File: src/rtl/nyq_dec_pkg.sv
// NYQ decimator shared package.
// Register map, FSM encoding, limits and config bundle.
package nyq_dec_pkg;

    localparam int REG_FACT  = 0;
    localparam int REG_SHIFT = 1;
    localparam int REG_EN    = 2;

    localparam int D_MAX   = 16;
    localparam int FACT_W  = $clog2(D_MAX);
    localparam int SHIFT_W = 3;

    localparam logic [SHIFT_W-1:0] SHIFT_MAX = 3'd4;

    localparam logic [0:0] ST_IDLE = 1'b0;
    localparam logic [0:0] ST_RUN  = 1'b1;

    typedef struct packed {
        logic [FACT_W-1:0]  fact;
        logic [SHIFT_W-1:0] shift;
        logic               en;
    } dec_cfg_t;

    function automatic logic [SHIFT_W-1:0] clamp_shift(
        input logic [SHIFT_W-1:0] s
    );
        return (s > SHIFT_MAX) ? SHIFT_MAX : s;
    endfunction

endpackage

File: src/rtl/nyq_dec_sat.sv
// NYQ decimator output stage.
// Round-half-up arithmetic shift, then clip to output width.
module nyq_dec_sat
    import nyq_dec_pkg::*;
#(
    parameter int ACC_WIDTH = 28,
    parameter int OUT_WIDTH = 24
) (
    input  logic signed [ACC_WIDTH-1:0] sum,
    input  logic        [SHIFT_W-1:0]   shift,
    output logic signed [OUT_WIDTH-1:0] res
);

    localparam int EW = ACC_WIDTH + 1;

    localparam logic signed [EW-1:0] MAX_V =
        {{(EW-OUT_WIDTH+1){1'b0}}, {(OUT_WIDTH-1){1'b1}}};
    localparam logic signed [EW-1:0] MIN_V =
        {{(EW-OUT_WIDTH+1){1'b1}}, {(OUT_WIDTH-1){1'b0}}};

    logic signed [EW-1:0] ext;
    logic signed [EW-1:0] rnd;
    logic signed [EW-1:0] rsum;
    logic signed [EW-1:0] shifted;

    // One guard bit keeps the rounding add from wrapping.
    assign ext     = {sum[ACC_WIDTH-1], sum};
    assign rnd     = (EW'(1) << shift) >> 1;
    assign rsum    = ext + rnd;
    assign shifted = rsum >>> shift;

    // Clip the scaled value into the signed output range.
    always_comb begin
        res = shifted[OUT_WIDTH-1:0];
        if (shifted > MAX_V) begin
            res = MAX_V[OUT_WIDTH-1:0];
        end else if (shifted < MIN_V) begin
            res = MIN_V[OUT_WIDTH-1:0];
        end
    end

endmodule

File: src/rtl/nyq_dec.sv
// NYQ decimator: integrate-and-dump over D samples,
// then round, scale and saturate the group sum.
module nyq_dec
    import nyq_dec_pkg::*;
#(
    parameter int IN_WIDTH   = 24,
    parameter int OUT_WIDTH  = 24,
    parameter int ADDR_WIDTH = 6,
    parameter int ACC_WIDTH  = IN_WIDTH + 4
) (
    input  logic                         Clk_CI,
    input  logic                         Rst_RBI,
    input  logic                         WrEn_SI,
    input  logic        [ADDR_WIDTH-1:0] Addr_DI,
    input  logic        [23:0]           PAR_In_DI,
    input  logic signed [IN_WIDTH-1:0]   DEC_In_DI,
    input  logic                         DEC_InValid_SI,
    output logic signed [OUT_WIDTH-1:0]  DEC_Out_DO,
    output logic                         DEC_Valid_DO
);

    dec_cfg_t cfg;
    logic [0:0] state;

    logic signed [ACC_WIDTH-1:0] acc;
    logic signed [ACC_WIDTH-1:0] sample_ext;
    logic signed [ACC_WIDTH-1:0] sum;
    logic        [FACT_W-1:0]    cnt;

    logic hit_fact;
    logic hit_shift;
    logic hit_en;
    logic cfg_hit;
    logic running;
    logic accept;
    logic dump;

    logic signed [OUT_WIDTH-1:0] sat_out;

    logic unused_par;
    assign unused_par = ^PAR_In_DI[23:FACT_W];

    assign hit_fact  = Addr_DI == ADDR_WIDTH'(REG_FACT);
    assign hit_shift = Addr_DI == ADDR_WIDTH'(REG_SHIFT);
    assign hit_en    = Addr_DI == ADDR_WIDTH'(REG_EN);
    assign cfg_hit   = WrEn_SI && (hit_fact || hit_shift || hit_en);

    assign running = (state == ST_RUN) && cfg.en;
    assign accept  = running && DEC_InValid_SI && !cfg_hit;
    assign dump    = accept && (cnt == cfg.fact);

    assign sample_ext = {
        {(ACC_WIDTH-IN_WIDTH){DEC_In_DI[IN_WIDTH-1]}},
        DEC_In_DI
    };
    assign sum = acc + sample_ext;

    // Config register file; writes land on the strobe edge.
    always_ff @(posedge Clk_CI) begin
        if (!Rst_RBI) begin
            cfg <= '0;
        end else if (WrEn_SI) begin
            unique case (1'b1)
                hit_fact:  cfg.fact  <= PAR_In_DI[FACT_W-1:0];
                hit_shift: cfg.shift <= clamp_shift(PAR_In_DI[SHIFT_W-1:0]);
                hit_en:    cfg.en    <= PAR_In_DI[0];
                default:   ;
            endcase
        end
    end

    // IDLE/RUN control follows the enable register.
    always_ff @(posedge Clk_CI) begin
        if (!Rst_RBI) begin
            state <= ST_IDLE;
        end else begin
            unique case (state)
                ST_IDLE: if (cfg.en)  state <= ST_RUN;
                ST_RUN:  if (!cfg.en) state <= ST_IDLE;
                default: state <= ST_IDLE;
            endcase
        end
    end

    // Accumulate accepted samples; a config write restarts the group.
    always_ff @(posedge Clk_CI) begin
        if (!Rst_RBI || !running || cfg_hit) begin
            acc <= '0;
            cnt <= '0;
        end else if (accept) begin
            if (dump) begin
                acc <= '0;
                cnt <= '0;
            end else begin
                acc <= sum;
                cnt <= cnt + FACT_W'(1);
            end
        end
    end

    nyq_dec_sat #(
        .ACC_WIDTH(ACC_WIDTH),
        .OUT_WIDTH(OUT_WIDTH)
    ) u_sat (
        .sum  (sum),
        .shift(cfg.shift),
        .res  (sat_out)
    );

    // Register the dumped group result and its strobe.
    always_ff @(posedge Clk_CI) begin
        if (!Rst_RBI) begin
            DEC_Out_DO   <= '0;
            DEC_Valid_DO <= 1'b0;
        end else begin
            DEC_Valid_DO <= dump;
            if (dump) begin
                DEC_Out_DO <= sat_out;
            end
        end
    end

endmodule

File: config.mk
export PLATFORM = ihp-sg13g2
export DESIGN_NAME = nyq_dec
export DESIGN_NICKNAME = d
export VERILOG_FILES = /design/src/rtl/nyq_dec_pkg.sv /design/src/rtl/nyq_dec_sat.sv /design/src/rtl/nyq_dec.sv
export SDC_FILE = /design/constraint.sdc
export NUM_CORES = 1
export LEC_CHECK = 0
export BUFFER_PORTS_ARGS = -buffer_cell sg13g2_buf_2
export CORE_AREA = 22 22 176 179
export DETAILED_ROUTE_END_ITERATION = 16
export DIE_AREA = 0 0 198 201
export MAX_ROUTING_LAYER = Metal4
export PLACE_DENSITY = 0.76
export RECOVER_POWER = 100
export SLEW_MARGIN = 15
export SYNTH_ARGS = -nofsm -noshare
export SYNTH_HDL_FRONTEND = slang
export SYNTH_SLANG_ARGS = --single-unit
File: constraint.sdc
create_clock -name Clk_CI -period 4.3 [get_ports Clk_CI]
set_input_delay 0.43 -clock Clk_CI [delete_from_list [all_inputs] [get_ports Clk_CI]]
set_output_delay 0.43 -clock Clk_CI [all_outputs]
set_load 0.01 [all_outputs]
==> results of run 1 <==
[routing by layer]
metal / wire, um / part of all wire / up-vias / track usage
Metal1: - / - / 4044 / -
Metal2: 14600 / 0.52 / 3573 / 0.243
Metal3: 12400 / 0.44 / 252 / 0.150
Metal4: 1290 / 0.045 / 0 / 0.00148
Metal5: 0 / 0 / - / -
[state kept, by name, indices dropped and copies added, names as in the netlist]
register / flops
acc: 28
DEC_Out_DO: 24
cfg: 8
cnt: 4
DEC_Valid_DO: 1
state: 1
[final cells by class]
type	count	area [um2]
clock inverter	14	76.2
clock buffer	17	749
sequential	66	3230
multi-input combinational	860	8900
timing repair buffer	146	1130
tie	66	479
inverter	39	212
fill	1355	9030
[cell families after synthesis]
| kind of cell | count (synthesis) |
|---|---|
| and+or+nand+nor | 481 |
| AOI/OAI and AO/OA | 280 |
| buffers and inverters | 146 |
| xor gates and xnor gates | 68 |
| DFF | 66 |
| muxes | 31 |
| other | 1 |
[power breakdown]
part | internal [mW] | switching (mW)
combinational | 0.0586 | 0.0987
clock | 0.566 | 0.243
sequential | 0.831 | 0.000187
total | 1.46 | 0.342
[worst min-delay path, delay by kind of cell (launching register included)]
kind,cells,cell delay [ns]
flops,1,0.17
simple gates,1,0.04
compound gates,1,0.04
[stage by stage]
stage,cells,utilization,hold WS [ns],worst slack [ns]
6_report,1208,0.621,0.281,0.402
5_1_grt,1208,0.621,0.301,0.136
4_1_cts,1208,0.623,0.287,0.563
3_5_place_dp,1177,0.588,0.278,0.295
3_3_place_gp,1177,0.588,0.274,0.376
2_1_floorplan,1138,-,0.265,0.703
[path summary, 6_finish.rpt]
kind | start | end
max | acc[1] | DEC_Out_DO[22]
min | DEC_Out_DO[12] | DEC_Out_DO[12]
max reg2reg | acc[1] | DEC_Out_DO[22]
min reg2reg | DEC_Out_DO[12] | DEC_Out_DO[12]
[cell usage after synthesis (17+ instances only)]
library cell,count,area (um2)
sg13g2_nor2_1,115,835
sg13g2_nand2_1,95,689
sg13g2_o21ai_1,91,826
sg13g2_buf_1,88,639
sg13g2_a21oi_1,74,671
sg13g2_dfrbpq_1,66,3230
sg13g2_a22oi_1,50,542
sg13g2_xnor2_1,45,653
sg13g2_and2_1,44,399
sg13g2_inv_1,39,212
sg13g2_a221oi_1,38,552
sg13g2_nand3_1,37,336
sg13g2_nor3_1,33,299
sg13g2_mux2_1,27,490
sg13g2_a21o_1,26,330
sg13g2_nand4_1,23,250
sg13g2_nor4_1,23,250
sg13g2_xor2_1,23,334
sg13g2_or2_1,20,181
sg13g2_nor2b_1,18,163
sg13g2_or3_1,17,216
==> metrics.md, run 1 <==
| Metric | Value |
|---|---|
| Result of the run | finished, violations left |
| Violated checks | fanout limit |
| Worst-case vdd ir drop | approximately 7300 uV |
| Mapped Area | between 10000 and 15000 um2 |
| Detailed Place HPWL | 23200 um |
| Xor/xnor share of the synthesized area | 0.0746 |
| Synthesis-to-finish area growth | 11.6% |
| Via count of the first global-routing pass | 7659 |
| DRC violations left | 0 |
| Total placed instance area | 14000 um2 |
| Final global-route overflow total | 0 |
| Share of the clock period used by the worst path after layout | 0.907 |
| Biggest fanout along the worst timing path | 8 |
| Final sum of negative setup slack | 0 ns |
| Global-route usage over all layers | 0.133 |
| Die Footprint | between 30000 and 40000 um2 |
| Placement row count | 41 |
| TritonCTS Sinks | 66 |
| Vias after detailed routing | 7869 |
| Post-CTS Hold Buffers | 0 |
| Count of mapped cells out of synthesis | ~1100 |
| Multiplexer area fraction after synthesis | 0.0485 |
| Wire length of the first global-routing pass | approximately 46000 um |
| Setup slack, reg-to-reg | 0.40 ns |
| Core Area | around 24000 um2 |
| Commonest cells after routing, fill and taps aside | sg13g2_nor2_1 (116), sg13g2_buf_1 (109), sg13g2_nand2_1 (95) |
| Master cell of the clock root buffer | sg13g2_buf_8 |
| Final weighted congestion in routability-driven placement | between 0.5 and 0.6 |
| Slowest cell on the critical path | sg13g2_a221oi_1 |
| Routed length per placed instance | about 23 um |
| Crit Path Class | reg2reg |
| Simple logic cell fraction of the synthesized area | 0.328 |
| Wirelength, routed | 28400 um |
| Fin. Hold Viols | 0 |
| Number of well taps | 0 |
| Post-CTS setup buffer count | 0 |
| Leading cell type in the layout, fill and taps excluded | sg13g2_nor2_1 |
| Number of max-fanout violations in the final report | 1 |
| Max-Cap Viols | 0 |
| Combinational family with the most area after synthesis | simple AND/OR/NAND/NOR gates |
| Sum of internal, switching and leakage power | about 1.8 mW |
| Cell seen most often among critical-path stages | sg13g2_nand4_1 |
| Register area share after synthesis | 0.244 |
| Flip-flop and latch count after synthesis | 66 |
| Count of TritonRoute iterations in the first routing pass | 5 |
| Type of element capturing the critical path | flip-flop |
| Num ports | between 80 and 90 |
| Y dimension of the die | 201 um |
| Post-route clock skew | 0.00967 ns |
| CP delay by family, top | simple AND/OR/NAND/NOR gates |
| Fraction of layout cells with a size suffix above 1 | 0.0480 |
| Count of yosys warnings during synthesis | 1 |
| Power Density | between 100 and 150 nW/um2 |
| Buffer and inverter count on the worst path | 2 |
| Slew at the pin closest to its max-slew limit | approximately 0.54 ns |
| Design Area, Final | between 10000 and 15000 um2 |
| Antenna violations before repair | 0 |
| Number of cells on the critical path | 17 |
| Die width | slightly below 200 um |
| R2R cell count | 17 |
| Shortest clock period the worst path allows after layout | just under 4 ns |
| CTS Buffer Depth | 2 |
| H-tree Lvls | 4 |
| Vias per std cell | 6.51 |
| Setup violation total in the final timing report | 0 |
| Critical path cell sequence | xnor2_1 -> nor2_1 -> a221oi_1 -> a221oi_1 -> nand4_1 -> a221oi_1 -> nand4_1 -> nor4_2 -> nand4_1 -> buf_1 -> nand3_1 -> a21o_1 -> nand4_1 -> nor4_2 -> o21ai_1 -> buf_1 -> o21ai_1 |
| IO Port Bufs | 62 |
| Number of gates resized after cts | 0 |
| Dominant register cell in the synthesized netlist | sg13g2_dfrbpq_1 |
| Kind of path behind the tightest hold check | reg2reg |
| TritonCTS clock tree | built |
| Final-stage net count | between 1000 and 1500 |
| Number of violations reported at the end of detailed-routing iteration 0 | 522 |
| Largest net degree at the start of global routing | 17 |
| Hold path depth | 2 |
| Top achievable clock speed | 257 MHz |
| Total leakage power | approximately 620 nW |
| Antenna diode instance count | 0 |
| Synthesized-area fraction occupied by ao, oa, aoi and oai cells | 0.222 |
| Number of different library cells in the post-synthesis netlist | 34 |
| Number of buffers created by CTS | 17 |
| Initial core utilization | 0.556 |
| Worst slew margin | 0.783 |
| Max Transition Viols Final | 0 |
| Worst skew pair latency | 0.30 ns |
| Worst Path Arrival | slightly above 4 ns |
| Required arrival time at the worst endpoint | 4.46 ns |
| Worst stage delay on the critical path | around 0.28 ns |
| Unrepaired setup endpoints after global routing | no |
| Number of antenna-violating nets in the routed design | 0 |
| Clock transition at path regs | 0.03 ns |
| Mean Syn Cell Area | between 10 and 15 um2 |
| Element type at the critical path start | flip-flop |
Power figures use the tool's default switching activity.
==> run 2: changes to the inputs <==
- ABC_AREA: default -> 1
- CORE_AREA: 22 22 176 179 -> 22 22 157 160
- DIE_AREA: 0 0 198 201 -> 0 0 179 182
- PLACE_DENSITY: 0.76 -> 0.78
==> run 2 against run 1 <==
  * Cell area fell by 20%
  * Largest cell class unchanged
  * Via count fell by 30%
  * Synthesized cell count fell by 21%
  * Final cell count fell by 13%
  * Core utilization rose by 2.4 points
  * Register-to-register slack improved by 0.02 ns
  * Sequential share of layout area rose by 5.4 points
  * The run still ends with fanout limit unresolved
  * Die area fell by 18%
  * Clock power fell by 41%
  * Wire length fell by 35%
  * Critical path depth rose by 16
  * Worst hold slack got worse by 0.0011 ns
  * Critical endpoint is now DEC_Out_DO[3]
==> metrics.md, run 2 <==
| Metric | Value |
|---|---|
| Element type at the critical path start | flip-flop (unchanged) |
| Mean Syn Cell Area | 11.9 um2 (was 12.3 um2) |
| CP delay by family, top | simple AND/OR/NAND/NOR gates (unchanged) |
| Sequential power share | 0.585 (was 0.462) |
| Worst stage delay on the critical path | 0.21 ns (was 0.28 ns) |
| Final instance count without filler cells | 1051 (was 1208) |
| Number of antenna-violating nets in the routed design | 0 (unchanged) |
| Antenna diode instance count | 0 (unchanged) |
| Antenna violations before repair | 0 (unchanged) |
| Sequential cell area | 3230 um2 (unchanged) |
| Setup violation total in the final timing report | 0 (unchanged) |
| Via count of the first global-routing pass | 5436 (was 7659) |
| Wirelength, routed | 18500 um (was 28400 um) |
| Number of well taps | 0 (unchanged) |
| Top cell type's share of synthesized area | 0.319 (was 0.244) |
| Worst skew pair latency | 0.33 ns (was 0.30 ns) |
| Vias per std cell | 5.24 (was 6.51) |
| Slew at the pin closest to its max-slew limit | 0.294 ns (was 0.545 ns) |
| Portion of total power attributed to combinational logic | 0.077 (was 0.088) |
| Top achievable clock speed | 258 MHz (was 257 MHz) |
| CTS Buffer Depth | 2 (unchanged) |
| Area of the multi-input gates | 6110 um2 (was 8900 um2) |
| Flip-flop and latch count after synthesis | 66 (unchanged) |
| Number of max-fanout violations in the final report | 1 (unchanged) |
| Final-stage net count | 1097 (was 1254) |
| Count of TritonRoute iterations in the first routing pass | 4 (was 5) |
| Worst slew margin | 0.883 (was 0.783) |
| Fin. Hold Viols | 0 (unchanged) |
| Kind of path behind the tightest hold check | in2reg (was reg2reg) |
| Number of buffers created by CTS | 17 (unchanged) |
| DRC violations left | 0 (unchanged) |
| Final sum of negative setup slack | 0 ns (unchanged) |
| Initial core utilization | 0.551 (was 0.556) |
| Clock transition at path regs | 0.03 ns (about the same) |
| Final worst setup slack | 0.419 ns (was 0.402 ns) |
| Leading post-synthesis cells by cell area | sg13g2_dfrbpq_1 (32%), sg13g2_nand2_1 (15%), sg13g2_a21oi_1 (7.1%), sg13g2_nor2_1 (5.6%), sg13g2_xnor2_1 (5.2%) (was sg13g2_dfrbpq_1 (24%), sg13g2_nor2_1 (6.3%), sg13g2_o21ai_1 (6.2%), sg13g2_nand2_1 (5.2%), sg13g2_a21oi_1 (5.1%)) |
| Buffer and inverter count on the worst path | 1 (was 2) |
| Violated checks | fanout limit (unchanged) |
| H-tree Lvls | 4 (unchanged) |
| Required arrival time at the worst endpoint | 4.51 ns (was 4.46 ns) |
| Max Transition Viols Final | 0 (unchanged) |
| Type of element capturing the critical path | flip-flop (unchanged) |
| Synthesis-to-finish area growth | 16.9% (was 11.6%) |
| Largest area contributor in the synthesized netlist | sg13g2_dfrbpq_1 (unchanged) |
| Largest net degree at the start of global routing | 17 (unchanged) |
| Commonest cells in the synthesized netlist | sg13g2_nand2_1 (216), sg13g2_a21oi_1 (79), sg13g2_nor2_1 (78) (was sg13g2_nor2_1 (115), sg13g2_nand2_1 (95), sg13g2_o21ai_1 (91)) |
| Cell seen most often among critical-path stages | sg13g2_nand3_1 (was sg13g2_nand4_1) |
| Sw power | 0.257 mW (was 0.342 mW) |
| Number of violations reported at the end of detailed-routing iteration 0 | 273 (was 522) |
| Biggest fanout along the worst timing path | 5 (was 8) |
| Power Density | 120 nW/um2 (was 122 nW/um2) |
| Post-CTS Hold Buffers | 0 (unchanged) |
| Clock power frac | 0.338 (was 0.450) |
| Die width | 179 um (was 198 um) |
| Wire length of the first global-routing pass | 30800 um (was 45600 um) |
| Y dimension of the die | 182 um (was 201 um) |
| Worst-case vdd ir drop | 3330 uV (was 7300 uV) |
| Final global-route overflow total | 0 (unchanged) |
| Total leakage power | 443 nW (was 624 nW) |
| Master cell of the clock root buffer | sg13g2_buf_4 (was sg13g2_buf_8) |
| Routed length per placed instance | 17.6 um (was 23.5 um) |
| Mapped Area | 10100 um2 (was 13200 um2) |
| Global-route usage over all layers | 0.109 (was 0.133) |
| Most common cell in the synthesized netlist | sg13g2_nand2_1 (was sg13g2_nor2_1) |
| Fraction of layout cells with a size suffix above 1 | 0.0923 (was 0.0480) |
| Die Footprint | 32600 um2 (was 39800 um2) |
| Final weighted congestion in routability-driven placement | 0.587 (was 0.596) |
| Share of the clock period used by the worst path after layout | 0.903 (was 0.907) |
| Dominant register cell in the synthesized netlist | sg13g2_dfrbpq_1 (unchanged) |
| Dpl cells | 1010 (was 1177) |
| Core Area | 18400 um2 (was 23800 um2) |
| Crit Path Class | reg2reg (unchanged) |
| Worst Path Arrival | 4.09 ns (was 4.06 ns) |
| Number of different library cells in the post-synthesis netlist | 32 (was 34) |
| Max-Cap Viols | 0 (unchanged) |
| Switching part of the total | 0.181 (was 0.190) |
| Slowest cell on the critical path | sg13g2_nor3_2 (was sg13g2_a221oi_1) |
| TritonCTS Sinks | 66 (unchanged) |
| Register name with the most flops | acc (unchanged) |
| Largest registers | acc (28), DEC_Out_DO (24), cfg (8) (unchanged) |
| Commonest cells after routing, fill and taps aside | sg13g2_nand2_1 (216), sg13g2_buf_1 (103), sg13g2_inv_1 (84) (was sg13g2_nor2_1 (116), sg13g2_buf_1 (109), sg13g2_nand2_1 (95)) |
| Result of the run | finished, violations left (unchanged) |
| Total placed instance area | 11300 um2 (was 14000 um2) |
| Leading cell type in the layout, fill and taps excluded | sg13g2_nand2_1 (was sg13g2_nor2_1) |
| Vias after detailed routing | 5505 (was 7869) |
| Post-route clock skew | 0.00303 ns (was 0.00967 ns) |
| DP Worst Slack | -0.0596 ns (was 0.295 ns) |
| Placement row count | 36 (was 41) |
| Max reg flops | 28 (unchanged) |
| Register area share after synthesis | 0.319 (was 0.244) |
| Count of mapped cells out of synthesis | 853 (was 1073) |
| Internal power | 1.16 mW (was 1.46 mW) |
| IO Port Bufs | 62 (unchanged) |
| TritonCTS clock tree | built (unchanged) |
| Detailed Place HPWL | 15100 um (was 23200 um) |
| Final-layout fill cell count | 1078 (was 1355) |
| Count of yosys warnings during synthesis | 1 (unchanged) |
| Shortest clock period the worst path allows after layout | 3.88 ns (was 3.90 ns) |
| Design Area, Final | 11800 um2 (was 14800 um2) |
| Num ports | 83 (unchanged) |
-- run 2: what timing repair did --
item / 4_1_cts / 5_1_grt
resized for setup: 0 / 6
setup buffers: 0 / 10
setup endpoints to repair: 0 / 21
-- run 2: power groups by stage --
stage	sequential, mW	clock [mW]	combinational [mW]
CTS	0.830	0.494	0.108
detailed placement	0.840	0	0.107
floorplan	0.839	0	0.0766
global placement	0.840	0	0.105
global route	0.830	0.521	0.123
finish	0.831	0.480	0.109
-- run 2: final timing paths --
kind	end	depth (start not counted)	startpoint	slack [ns]
max	DEC_Out_DO[3]	33	acc[1]	0.42
min	cfg[0]	3	PAR_In_DI[0]	0.28
max reg2reg	DEC_Out_DO[3]	33	acc[1]	0.42
min reg2reg	state	2	cfg[0]	0.30
-- run 2: routing by layer --
layer / global-route usage / up-vias / routed length [um]
Metal1: - / 3121 / -
Metal2: 0.213 / 2285 / 10600
Metal3: 0.112 / 99 / 7170
Metal4: 0.00179 / 0 / 682
Metal5: - / - / 0
-- run 2: cells by family after synthesis --
family,after synthesis,synth area share
AO/OA/AOI/OAI,157,0.149
other,1,0.000717
AND/OR/NAND/NOR,454,0.365
multiplexers,4,0.00717
flip-flops,66,0.319
XOR/XNOR,58,0.0832
buffers and inverters,113,0.0757
-- run 2: layout make-up --
cell class | instances | area share
inverter | 73 | 0.0344
clock buffer | 17 | 0.0331
sequential | 66 | 0.273
tie | 66 | 0.0405
multi-input combinational | 673 | 0.517
clock inverter | 14 | 0.00644
timing repair buffer | 142 | 0.0955
-- run 2: tightest hold or removal path, cell delays in order --
cell and delay, ns:
sg13g2_buf_2 0.07, sg13g2_inv_1 0.03, sg13g2_a21oi_1 0.05
-- run 2: through the flow --
| step | util | total power, mW | hold slack, ns |
|---|---|---|---|
| finish | 0.645 | 1.42 | 0.280 |
| global route | 0.645 | 1.47 | 0.252 |
| CTS | 0.641 | 1.43 | 0.260 |
| detailed placement | 0.616 | 0.947 | 0.294 |
| global placement | 0.616 | 0.945 | 0.288 |
| floorplan | - | 0.916 | 0.268 |
==> run 3: changes to the inputs <==
- RECOVER_POWER: 100 -> default
==> run 3 against run 2 <==
  * The run still ends with fanout limit unresolved
  * Fmax is 0.33% higher
  * Die area stayed put
  * Final cell count stayed put
  * Worst hold slack worse by 0.0054 ns
==> metrics.md, run 3 (same netlist as run 2, synthesis figures left out) <==
| Metric | Value |
|---|---|
| Element type at the critical path start | flip-flop (unchanged) |
| Routed length per placed instance | 17.6 um (about the same) |
| Largest net degree at the start of global routing | 17 (unchanged) |
| Worst skew pair latency | 0.33 ns (about the same) |
| Wire length of the first global-routing pass | 30800 um (unchanged) |
| Register name with the most flops | acc (unchanged) |
| Wirelength, routed | 18500 um (about the same) |
| Final global-route overflow total | 0 (unchanged) |
| CP delay by family, top | simple AND/OR/NAND/NOR gates (unchanged) |
| CTS Buffer Depth | 2 (unchanged) |
| Sequential power share | 0.585 (about the same) |
| Max reg flops | 28 (unchanged) |
| Placement row count | 36 (unchanged) |
| Clock power frac | 0.338 (about the same) |
| Min-Delay Startpoint | Rst_RBI (was PAR_In_DI[0]) |
| Top achievable clock speed | 259 MHz (was 258 MHz) |
| Internal power | 1.16 mW (about the same) |
| Result of the run | finished, violations left (unchanged) |
| Via count of the first global-routing pass | 5436 (unchanged) |
| Metal4 WL | 688 um (was 682 um) |
| Synthesis-to-finish area growth | 17.4% (was 16.9%) |
| TritonCTS Sinks | 66 (unchanged) |
| Type of element capturing the critical path | flip-flop (unchanged) |
| Post-route clock skew | 0.00302 ns (was 0.00303 ns) |
| Number of buffers created by CTS | 17 (unchanged) |
| Share of the clock period used by the worst path after layout | 0.900 (was 0.903) |
| Vias after detailed routing | 5529 (was 5505) |
| Slew at the pin closest to its max-slew limit | 0.294 ns (about the same) |
| Master cell of the clock root buffer | sg13g2_buf_4 (unchanged) |
| Y dimension of the die | 182 um (unchanged) |
| Shortest clock period the worst path allows after layout | 3.87 ns (was 3.88 ns) |
| Number of violations reported at the end of detailed-routing iteration 0 | 240 (was 273) |
| Worst-case vdd ir drop | 3330 uV (about the same) |
| Worst Path Arrival | 4.07 ns (was 4.09 ns) |
| TritonCTS clock tree | built (unchanged) |
| Power Density | 120 nW/um2 (about the same) |
| Dpl cells | 1010 (unchanged) |
| Final-stage net count | 1097 (unchanged) |
| Required arrival time at the worst endpoint | 4.51 ns (about the same) |
| Max Transition Viols Final | 0 (unchanged) |
| Max-Cap Viols | 0 (unchanged) |
| Leading cell type in the layout, fill and taps excluded | sg13g2_nand2_1 (unchanged) |
| Count of TritonRoute iterations in the first routing pass | 4 (unchanged) |
| Switching part of the total | 0.182 (was 0.181) |
| Routed length on Metal2 | 10600 um (about the same) |
| Fin. Hold Viols | 0 (unchanged) |
| Number of antenna-violating nets in the routed design | 0 (unchanged) |
| Final-layout fill cell count | 1067 (was 1078) |
| Setup slack, reg-to-reg | 0.43 ns (was 0.42 ns) |
| Die width | 179 um (unchanged) |
| Vias per std cell | 5.26 (was 5.24) |
| Initial core utilization | 0.551 (unchanged) |
| Core Util, Final | 0.647 (was 0.645) |
| Final weighted congestion in routability-driven placement | 0.587 (unchanged) |
| Fraction of layout cells with a size suffix above 1 | 0.117 (was 0.0923) |
| Setup violation total in the final timing report | 0 (unchanged) |
| Launching point of the worst reg2reg path | acc[1] (unchanged) |
| Largest registers | acc (28), DEC_Out_DO (24), cfg (8) (unchanged) |
| Crit Path Class | reg2reg (unchanged) |
| Buffer and inverter count on the worst path | 1 (unchanged) |
| Commonest cells after routing, fill and taps aside | sg13g2_nand2_1 (216), sg13g2_inv_1 (84), sg13g2_a21oi_1 (79) (was sg13g2_nand2_1 (216), sg13g2_buf_1 (103), sg13g2_inv_1 (84)) |
| Biggest fanout along the worst timing path | 5 (unchanged) |
| Die Footprint | 32600 um2 (unchanged) |
| Global-route usage over all layers | 0.109 (unchanged) |
| Number of max-fanout violations in the final report | 1 (unchanged) |
| DRC violations left | 0 (unchanged) |
| Final sum of negative setup slack | 0 ns (unchanged) |
| Portion of total power attributed to combinational logic | 0.077 (about the same) |
| Sw power | 0.258 mW (was 0.257 mW) |
| Post-CTS Hold Buffers | 0 (unchanged) |
| Detailed Place HPWL | 15100 um (unchanged) |
| H-tree Lvls | 4 (unchanged) |
| Num ports | 83 (unchanged) |
| Kind of path behind the tightest hold check | in2reg (unchanged) |
| Violated checks | fanout limit (unchanged) |
| Clock transition at path regs | 0.03 ns (about the same) |
| Antenna diode instance count | 0 (unchanged) |
| Antenna violations before repair | 0 (unchanged) |
| Worst slew margin | 0.883 (about the same) |
| IO Port Bufs | 62 (unchanged) |
| Total leakage power | 443 nW (about the same) |
| Number of well taps | 0 (unchanged) |
| Slowest cell on the critical path | sg13g2_nor3_2 (unchanged) |
| Final instance count without filler cells | 1051 (unchanged) |
| Worst stage delay on the critical path | 0.21 ns (about the same) |
| Core Area | 18400 um2 (unchanged) |
| WL Metal3 | 7200 um (was 7170 um) |
| Crit. Startpoint | acc[1] (unchanged) |
| Cell seen most often among critical-path stages | sg13g2_nand3_1 (unchanged) |
[run 3: worst reg2reg max path: cells and delay by family, from the launching register on]
| family | cells | stage delay, ns |
|---|---|---|
| AO/OA/AOI/OAI | 4 | 0.48 |
| flip-flops | 1 | 0.20 |
| XOR/XNOR | 3 | 0.42 |
| AND/OR/NAND/NOR | 25 | 2.51 |
| buffers and inverters | 1 | 0.13 |
[run 3: worst paths after layout]
check	endpoint	depth (start not counted)
hold reg to reg	state	2
hold / removal	cfg[0]	3
setup reg to reg	DEC_Out_DO[5]	33
setup / recovery	DEC_Out_DO[5]	33
[run 3: per-stage QoR]
step	power (mW)	worst slack (ns)	cell area, um2	hold WS (ns)
floorplan	0.916	0.325	10600	0.268
global placement	0.945	0.0520	11300	0.288
detailed placement	0.947	-0.0596	11300	0.294
CTS	1.43	0.221	11800	0.260
global route	1.47	-0.0209	11900	0.248
finish	1.42	0.432	11900	0.275
[run 3: per-layer routing]
metal | GRT usage | vias to the layer above | part of all wire
Metal1 | - | 3121 | -
Metal2 | 0.213 | 2309 | 0.57
Metal3 | 0.112 | 99 | 0.39
Metal4 | 0.00179 | 0 | 0.037
Metal5 | - | - | 0
[run 3: what timing repair did]
| action | CTS | global route |
|---|---|---|
| gates resized for setup | 0 | 6 |
| setup buffers | 0 | 10 |
| endpoints found under the setup margin | 0 | 21 |
[run 3: area by class of cell]
class                           instances  area [um2]  area share
Tie cell                               66         479      0.0403
Timing Repair Buffer                  142        1180      0.0991
Sequential cell                        66        3230       0.272
Inverter                               73         406      0.0342
Clock buffer                           17         392      0.0330
Multi-Input combinational cell        673        6110       0.515
Clock inverter                         14        76.2     0.00642
[run 3: power by group through the flow]
| stage | clock, mW | sequential [mW] | combinational, mW |
|---|---|---|---|
| global route | 0.521 | 0.830 | 0.123 |
| floorplan | 0 | 0.839 | 0.0766 |
| detailed placement | 0 | 0.840 | 0.107 |
| global placement | 0 | 0.840 | 0.105 |
| CTS | 0.494 | 0.830 | 0.108 |
| finish | 0.480 | 0.831 | 0.109 |
